--- src/rtl/alu_result_sel_reg.sv ---
// alu_result_sel_reg: registered N_SRC-way ALU result select (src_bus/sel/in_valid/in_ready in, result/flag_z/flag_n/out_valid/out_ready out) with sticky err_sel cleared by clr_err
module alu_result_sel_reg #(
  parameter int WIDTH = 24,
  parameter int N_SRC = 8,
  parameter int SEL_W = 3,
  parameter logic [N_SRC-1:0] SRC_MASK = 8'b0010_0111
) (
  input  logic                   clk,
  input  logic                   rst_n,
  input  logic [N_SRC*WIDTH-1:0] src_bus,
  input  logic [SEL_W-1:0]       sel,
  input  logic                   in_valid,
  output logic                   in_ready,
  output logic [WIDTH-1:0]       result,
  output logic                   flag_z,
  output logic                   flag_n,
  output logic                   out_valid,
  input  logic                   out_ready,
  output logic                   err_sel,
  input  logic                   clr_err
);
  localparam int NS = 1 << SEL_W;
  localparam logic [NS-1:0] MASK_EXT = NS'(SRC_MASK);
  logic [WIDTH-1:0] slots [NS];
  logic [WIDTH-1:0] sel_val;
  logic legal, acc;
  for (genvar i = 0; i < NS; i++) begin : g_slot
    if (i < N_SRC) begin : g_real
      assign slots[i] = MASK_EXT[i] ? src_bus[i*WIDTH +: WIDTH] : '0;
    end else begin : g_pad
      assign slots[i] = '0;
    end
  end
  assign legal    = MASK_EXT[sel];
  assign sel_val  = slots[sel];
  assign in_ready = !out_valid || out_ready;
  assign acc      = in_valid && in_ready;
  always_ff @(posedge clk) begin
    if (!rst_n) begin
      result    <= '0;
      flag_z    <= 1'b1;
      flag_n    <= 1'b0;
      out_valid <= 1'b0;
      err_sel   <= 1'b0;
    end else begin
      if (acc) begin
        result <= sel_val;
        flag_z <= sel_val == '0;
        flag_n <= sel_val[WIDTH-1];
      end
      out_valid <= acc || (out_valid && !out_ready);
      err_sel   <= (acc && !legal) || (err_sel && !clr_err);
    end
  end
endmodule

--- config.mk ---
export PLATFORM = asap7
export DESIGN_NAME = alu_result_sel_reg
export DESIGN_NICKNAME = d
export VERILOG_FILES = /design/src/rtl/alu_result_sel_reg.sv
export SDC_FILE = /design/constraint.sdc
export NUM_CORES = 1
export LEC_CHECK = 0
export BUFFER_PORTS_ARGS = -buffer_cell BUFx3_ASAP7_75t_R
export CORE_MARGIN = 0.75
export CORE_UTILIZATION = 36
export CORNER = WC
export DETAILED_ROUTE_END_ITERATION = 8
export PLACE_DENSITY_LB_ADDON = 0.3
export SETUP_SLACK_MARGIN = 20.0
export SYNTH_ARGS = -nofsm -noshare
export SYNTH_HDL_FRONTEND = slang
export SYNTH_SLANG_ARGS = --single-unit
--- constraint.sdc ---
# times in ps, capacitances in fF
create_clock -name clk -period 350 [get_ports clk]
set_clock_uncertainty 20 [all_clocks]
set_input_delay 17.5 -clock clk [delete_from_list [all_inputs] [get_ports clk]]
set_output_delay 17.5 -clock clk [all_outputs]
set_load 0.5 [all_outputs]
==> results of run 1 <==
cell usage after synthesis (all sizes together):
cell type,n
OR5,1
OR2,8
OAI21,1
DFFHQN,27
NAND2,3
OAI22,1
INV,32
OA22,9
OR3,12
AND2,18
AO32,1
AO22,1
AND4,7
AOI21,2
OA211,26
BUF,48
OA21,17
OA222,13
AND3,10
NOR2,1
OA221,2
OR4,5
AO21,27
registers in the layout, summed over array words and instances (netlist names):
| name | count |
|---|---|
| out_valid | 1 |
| flag_z | 1 |
| result | 24 |
| err_sel | 1 |
per-stage QoR:
stage | area, µm² | worst slack (ps) | setup TNS, ps
after floorplan | 31.4 | -11.2 | -11.2
final | 46.2 | 25.2 | 0
after detailed placement | 44.1 | -45.0 | -45.1
after CTS | 45.8 | 20.9 | 0
after global routing | 46.2 | 10.7 | 0
after global placement | 44.1 | -38.7 | -38.7
layer usage:
metal / wire length, µm / track usage / vias to the layer above
M2: 321 / 0.200 / 1490
M7: 0 / 0 / -
M6: 0 / 0 / 0
M4: 103 / 0.0352 / 76
M5: 54 / 0.0295 / 0
M3: 385 / 0.171 / 232
M1: - / - / 1266
layout make-up:
| cell class | count | area (µm²) |
|---|---|---|
| Clock buffer | 4 | 0.292 |
| Timing Repair Buffer | 194 | 16.7 |
| Tap cell | 68 | 1.98 |
| Sequential cell | 27 | 7.87 |
| Multi-Input combinational cell | 165 | 17.9 |
| Inverter | 32 | 1.43 |
| Fill cell | 501 | 38.6 |
critical path: stages (launching register included):
cell and delay, ps:
DFFHQNx1 93, OR2x2 54, BUFx12f 36, BUFx3 27
power by group through the flow:
stage | logic (mW) | clock network (mW) | registers [mW]
floorplan | 0.0559 | 0 | 0.0825
global placement | 0.0900 | 0 | 0.0826
detailed placement | 0.0903 | 0 | 0.0827
CTS | 0.0934 | 0.0298 | 0.0798
global route | 0.0981 | 0.0321 | 0.0801
finish | 0.0938 | 0.0296 | 0.0797
cells by family after synthesis:
kind of cell | after synthesis | share of synthesized area
AOI/OAI and AO/OA | 100 | 0.387
buffers and inverters | 80 | 0.166
DFF | 27 | 0.256
and+or+nand+nor | 65 | 0.191
what timing repair did:
item | CTS | global route
cloned | 0 | 1
resized for setup | 4 | 1
hold buffers | 15 | 4
pin swaps | 0 | 1
setup endpoints to repair | 1 | 13
setup buffers | 1 | 0
endpoints found under the hold margin | 27 | 3
path summary, 6_finish.rpt:
check / start / end / slack [ps] / cells past startpoint
setup / recovery: out_valid / in_ready / 25 / 3
hold / removal: src_bus[22] / flag_z / 0.9 / 5
setup reg to reg: out_valid / result[13] / 29 / 4
hold reg to reg: flag_z / flag_z / 82 / 3
==> results.json, run 1 <==
{
  "rows": 34,
  "power_leakage_nw": 598,
  "numClockSinks": 27,
  "synth_largest_area_cell": "DFFHQNx1",
  "synth.avg_cell_area_um2": 0.113,
  "fin_util": 0.545,
  "p_seq_frac": 0.393,
  "grt_max_degree": 27,
  "power_frac_clock": 0.146,
  "finalSetupViolCount": 0,
  "clockBufferDepth": 2,
  "synth_top_cell_area_share": 0.256,
  "die-area_um2": 116,
  "routedWlPerCell_um": 1.77,
  "fmax_mhz": 3080,
  "grt_overflow": 0,
  "num_vias": 3064,
  "cp-start-kind": "flip-flop",
  "setup.worst_path.end_class": "primary output",
  "grt_pass1_vias": 2972,
  "start_util": 0.363,
  "sw_frac_of_total": 0.270,
  "syn_nets": 472,
  "synth_cell_types": 26,
  "finalHoldViolations": 0,
  "power.total_uw": 203,
  "synthTopCellsByArea": "DFFHQNx1 (26%), BUFx2 (11%), OA211x2 (9.8%)",
  "final_cell_mix": "BUFx3 (137), BUFx2 (54), INVx1 (31)",
  "cts_root_buffer": "BUFx2",
  "dp.cells": 465,
  "outcome": "complete, no violations",
  "area_growth_pct": 50.0,
  "final.period_utilization": 0.928,
  "viasPerCell": 6.25,
  "coreArea_um2": 84.8,
  "dp_hpwl_um": 723,
  "cp.arrival_ps": 287,
  "first_pass_iters": 4,
  "crit_required_ps": 313,
  "worst_pin_slew_ps": 127,
  "drt-total-wl_um": 865,
  "peakVddDrop_mv": 1.34,
  "chipWidth_um": 10.7,
  "grt_pass1_wl_mm": 1.31,
  "dieHeight_um": 10.7,
  "clk_pin_slew_ps": 70,
  "p_switching_uw": 54.8,
  "hold_class": "primary input to flip-flop",
  "diodes": 0,
  "min_period_ps": 325,
  "drive_gt1_frac": 0.694,
  "cp_max_fo": 13,
  "relSlewSlack": 0.604,
  "internal-power_uw": 148,
  "htree_num_levels": 1,
  "stdcell_count": 490,
  "yosysWarnings": 1,
  "synth.ff_latch_count": 27,
  "critical_path_class": "flip-flop to primary output",
  "synth.cell_area_um2": 30.8,
  "seq_area_frac_synth": 0.256,
  "p_per_area_nw_per_um2": 4400,
  "io_pins": 229,
  "clk_latency_ps": 76,
  "cts_buffers": 3,
  "nets": 623,
  "combPwrFrac": 0.462,
  "maxCapViolCount": 0,
  "slew_violations": 0,
  "drt_iter0_drc": 46,
  "hold_slack_ps": 0.905,
  "io_buffer_count": 132,
  "cts_tree": "done",
  "final_common_cell": "BUFx3",
  "rsz0062_at_grt": "true",
  "antenna_left": 0,
  "drc": 0,
  "track_usage": 0.0892,
  "gp_congestion": 0.549,
  "syn_inst": 272
}
Note: power is estimated with default switching activity, not from simulation.
==> run 2: changes to the inputs <==
Settings changed: CORE_ASPECT_RATIO from default to 2.
==> run 2 against run 1 <==
  * Global-route usage fell by 0.10 points
  * Sequential share of layout area is essentially flat
  * Die area rose by 1.4%
==> results.json, run 2 (synthesized netlist as in run 1, its figures left out) <==
{
  "outcome": "complete, no violations",
  "multi_input_area_um2": 17.9,
  "drc": 0,
  "fin_util": 0.548,
  "cp_max_fo": 13,
  "worst_pin_slew_ps": 88.6,
  "viasPerCell": 6.06,
  "endpoint": "in_ready",
  "chipWidth_um": 8.04,
  "grtUsagem4": 0.0518,
  "power.total_uw": 206,
  "final.period_utilization": 0.914,
  "gp_congestion": 0.545,
  "largest_reg_flops": 24,
  "finalHoldViolations": 0,
  "p_seq_frac": 0.388,
  "maxCapViolCount": 0,
  "rows": 48,
  "peakVddDrop_mv": 1.39,
  "rsz0062_at_grt": "true",
  "io_pins": 229,
  "min_period_ps": 320,
  "seqCellArea_um2": 7.87,
  "cts_buffers": 3,
  "combPwrFrac": 0.445,
  "slew_violations": 0,
  "p_per_area_nw_per_um2": 4470,
  "relSlewSlack": 0.723,
  "r2r_end": "result[4]",
  "drt-total-wl_um": 860,
  "top_register": "result",
  "clockBufferDepth": 2,
  "dieHeight_um": 14.6,
  "grt.busiest_layer": "M2",
  "cp-start-kind": "flip-flop",
  "m3_usage": 0.172,
  "reg2reg_depth": 4,
  "p_switching_uw": 53.7,
  "cts_root_buffer": "BUFx4",
  "drive_gt1_frac": 0.681,
  "postCtsSetupBuffers": 0,
  "clk_latency_ps": 77,
  "final_cell_mix": "BUFx3 (137), INVx1 (31), BUFx2 (31)",
  "hold_class": "primary input to flip-flop",
  "grt_pass1_wl_mm": 1.35,
  "n_fill_cell": 450,
  "finalSetupViolCount": 0,
  "routedWlPerCell_um": 1.72,
  "first_pass_iters": 2,
  "worstSetupStartpoint": "out_valid",
  "fmax_mhz": 3130,
  "antenna_left": 0,
  "die-area_um2": 117,
  "io_buffer_count": 132,
  "area_growth_pct": 49.6,
  "min-delay-start": "src_bus[25]",
  "track_usage": 0.0882,
  "power_leakage_nw": 588,
  "setup.worst_path.end_class": "primary output",
  "m2_usage": 0.183,
  "dp_hpwl_um": 739,
  "diodes": 0,
  "clk_pin_slew_ps": 39,
  "setup_tns_ps": 0,
  "htree_num_levels": 1,
  "coreArea_um2": 84.0,
  "cts_tree": "done",
  "internal-power_uw": 151,
  "r2r_slack_ps": 36,
  "r2r-start": "out_valid",
  "cp.arrival_ps": 282,
  "drt_iter0_drc": 59,
  "grt_max_degree": 27,
  "grt_overflow": 0,
  "numClockSinks": 27,
  "power_frac_clock": 0.167,
  "critical_path_class": "flip-flop to primary output",
  "num_vias": 3036,
  "final_common_cell": "BUFx3",
  "sw_frac_of_total": 0.261,
  "start_util": 0.367,
  "crit_required_ps": 313,
  "nets": 606,
  "grt_pass1_vias": 3024
}
==> run 2: cell count changes in the layout (fill, tap and decap cells not counted), sizes merged <==
cell	before	now
BUF	198	181
==> run 2: stage by stage <==
step / hold slack [ps] / area (µm²) / instances / setup WS, ps
floorplan: 15.2 / 31.4 / 272 / -11.2
global placement: 38.4 / 44.8 / 488 / -39.5
global route: 0.316 / 46.1 / 501 / 19.3
CTS: 1.61 / 45.9 / 499 / 24.0
finish: 2.69 / 46.1 / 501 / 30.1
detailed placement: 38.6 / 44.8 / 488 / -40.6
==> run 2: layer usage <==
layer	wire length, µm	vias to the layer above	part of all wire
M6	0	0	0
M1	-	1232	-
M5	25	0	0.029
M7	0	-	0
M4	121	35	0.14
M3	386	260	0.45
M2	327	1509	0.38
==> run 2: area by class of cell <==
type / instances / share of cell area
Multi-Input combinational cell: 165 / 0.388
Sequential cell: 27 / 0.171
Timing Repair Buffer: 177 / 0.341
Clock buffer: 4 / 0.00823
Inverter: 32 / 0.0310
Tap cell: 96 / 0.0608
==> run 2: power by group through the flow <==
| stage | Sequential, mW | Combinational (mW) | Clock, mW |
|---|---|---|---|
| after floorplan | 0.0825 | 0.0559 | 0 |
| after global placement | 0.0826 | 0.0893 | 0 |
| final | 0.0798 | 0.0916 | 0.0344 |
| after CTS | 0.0798 | 0.0914 | 0.0349 |
| after global routing | 0.0800 | 0.0957 | 0.0369 |
| after detailed placement | 0.0827 | 0.0897 | 0 |
==> run 2: worst max-delay path, stage by stage (launching register included) <==
cell,delay [ps]
DFFHQNx1,86
OR2x2,55
BUFx12f,36
BUFx3,27
==> run 2: how the worst min path moves through the flow <==
| stage | end | cells after the start |
|---|---|---|
| global placement | err_sel | 3 |
| detailed placement | err_sel | 3 |
| CTS | result[3] | 3 |
| finish | flag_z | 5 |
| floorplan | err_sel | 2 |
| global route | result[17] | 3 |
==> run 2: repair_timing <==
item                       CTS  global route
hold endpoints to repair     4             1
gates cloned                 0             1
pin swaps                    0             1
setup endpoints to repair    1            15
hold buffers                 7             1
gates resized for setup      4             1
==> run 3: changes to the inputs <==
Settings changed: BUFFER_PORTS_ARGS -buffer_cell BUFx3_ASAP7_75t_R to default, CORE_UTILIZATION 36 to 38, DONT_BUFFER_PORTS from default to 1.
==> run 3 against run 2 <==
  * Cell area decreased by 23%
  * Critical path depth increased by 1
  * Via count fell by 17%
  * Non-clock buffer count is 116 lower
  * Register-to-register slack lost 10 ps
  * Die area fell by 4.5%
  * Clock-buffer cell count unchanged
  * First-iteration DRC count fell by 3.4%
  * Clock power grew 65%
==> results.json, run 3 (synthesized netlist as in run 1, its figures left out) <==
{
  "cts_root_buffer": "BUFx4",
  "r2r_end": "result[12]",
  "cp_slowest_cell": "DFFHQNx1",
  "clockBufferDepth": 2,
  "num_vias": 2524,
  "dieHeight_um": 14.2,
  "clk_pin_slew_ps": 44,
  "start_util": 0.392,
  "dp_hpwl_um": 646,
  "power.total_uw": 199,
  "power_leakage_nw": 387,
  "finalHoldViolations": 0,
  "relSlewSlack": 0.539,
  "crit_required_ps": 389,
  "cts_buffers": 3,
  "chipWidth_um": 7.87,
  "critical_path_class": "flip-flop to flip-flop",
  "n_fill_cell": 423,
  "final_area_um2": 35.3,
  "coreArea_um2": 78.5,
  "antenna_left": 0,
  "final.period_utilization": 0.924,
  "grt_max_degree": 29,
  "cp_max_fo": 25,
  "whs_path_depth": 3,
  "first_pass_iters": 3,
  "peakVddDrop_mv": 1.94,
  "rows": 46,
  "io_buffer_count": 0,
  "grt_pass1_vias": 2587,
  "hold_class": "primary input to flip-flop",
  "viasPerCell": 6.62,
  "grt_pass1_wl_mm": 1.23,
  "gp_congestion": 0.558,
  "p_seq_frac": 0.401,
  "internal-power_uw": 149,
  "top_register": "result",
  "drt_iter0_drc": 57,
  "setup.worst_path.end_class": "flip-flop",
  "slew_violations": 0,
  "multi_input_area_um2": 17.9,
  "cts_tree": "done",
  "max_stage_delay_ps": 86,
  "nets": 490,
  "hold_path_end": "result[19]",
  "cp.arrival_ps": 363,
  "outcome": "complete, no violations",
  "placed_cell_area_um2": 31.9,
  "r2r-start": "out_valid",
  "min-delay-start": "src_bus[19]",
  "diodes": 0,
  "routedWlPerCell_um": 2.13,
  "clk_latency_ps": 79,
  "p_per_area_nw_per_um2": 5620,
  "io_pins": 229,
  "worst_pin_slew_ps": 148,
  "final_cell_mix": "BUFx2 (55), INVx1 (31), AO21x1 (27), DFFHQNx1 (27), OA211x2 (26)",
  "die-area_um2": 112,
  "post_cts_resized": 0,
  "maxCapViolCount": 0,
  "min_period_ps": 324,
  "numClockSinks": 27,
  "setup_tns_ps": 0,
  "rsz0062_at_grt": "true",
  "drt-total-wl_um": 810,
  "power_frac_clock": 0.285,
  "fmax_mhz": 3090,
  "drive_gt1_frac": 0.554,
  "final_common_cell": "BUFx2",
  "r2r_slack_ps": 26,
  "largest_reg_flops": 24,
  "reg2reg_depth": 4,
  "cp_cell_sequence": "OR2x2, NAND2x2, BUFx3, OA211x2",
  "drc": 0,
  "p_switching_uw": 48.8,
  "seqCellArea_um2": 7.87,
  "cp-start-kind": "flip-flop",
  "track_usage": 0.0878,
  "area_growth_pct": 14.8,
  "finalSetupViolCount": 0,
  "htree_num_levels": 1,
  "grt_overflow": 0,
  "combPwrFrac": 0.314,
  "sw_frac_of_total": 0.246
}
-- run 3: critical path, delay by kind of cell (launching register included) --
kind | cells | cell delay, ps
buf+inv | 1 | 65
simple gates | 2 | 69
flops | 1 | 86
compound gates | 1 | 57
-- run 3: worst max-delay path by stage --
stage               from    endpoint  depth (start not counted)
3_3_place_gp      sel[2]      flag_z                          7
3_5_place_dp      sel[2]      flag_z                          7
5_1_grt        out_valid  result[12]                          4
4_1_cts        out_valid      flag_z                          6
2_1_floorplan     sel[0]      flag_z                          8
6_report       out_valid  result[12]                          4
-- run 3: what timing repair did --
item | CTS | global route
hold buffers | 35 | 1
hold endpoints to repair | 27 | 1
setup endpoints to repair | 0 | 12
setup buffers | 0 | 1
-- run 3: area by class of cell --
type | count | share of cell area
multi-input combinational | 165 | 0.506
tap | 92 | 0.0759
inverter | 32 | 0.0404
timing repair buffer | 61 | 0.134
clock buffer | 4 | 0.0210
sequential | 27 | 0.223
-- run 3: through the flow --
step / worst slack, ps / hold slack, ps / instances / util
global route: 16.7 / 1.51 / 381 / 0.450
CTS: 24.6 / 1.34 / 379 / 0.449
floorplan: -11.2 / 15.2 / 272 / -
detailed placement: -10.2 / 5.22 / 340 / 0.407
global placement: -8.48 / 4.64 / 340 / 0.407
finish: 26.5 / 3.04 / 381 / 0.450
-- run 3: power groups by stage --
stage               registers (mW)  clock network (mW)  logic, mW
CTS                         0.0796              0.0572     0.0624
global placement            0.0826                   0     0.0539
floorplan                   0.0825                   0     0.0559
global route                0.0799              0.0586     0.0657
detailed placement          0.0826                   0     0.0542
finish                      0.0796              0.0566     0.0624
-- run 3: metal layers --
metal,routed length (µm),global-route usage,vias up,part of all wire
M2,250,0.159,1248,0.31
M5,71,0.0437,0,0.088
M3,395,0.187,212,0.49
M1,-,-,1000,-
M6,0,0,0,0
M4,93,0.0368,64,0.11
M7,0,0,-,0
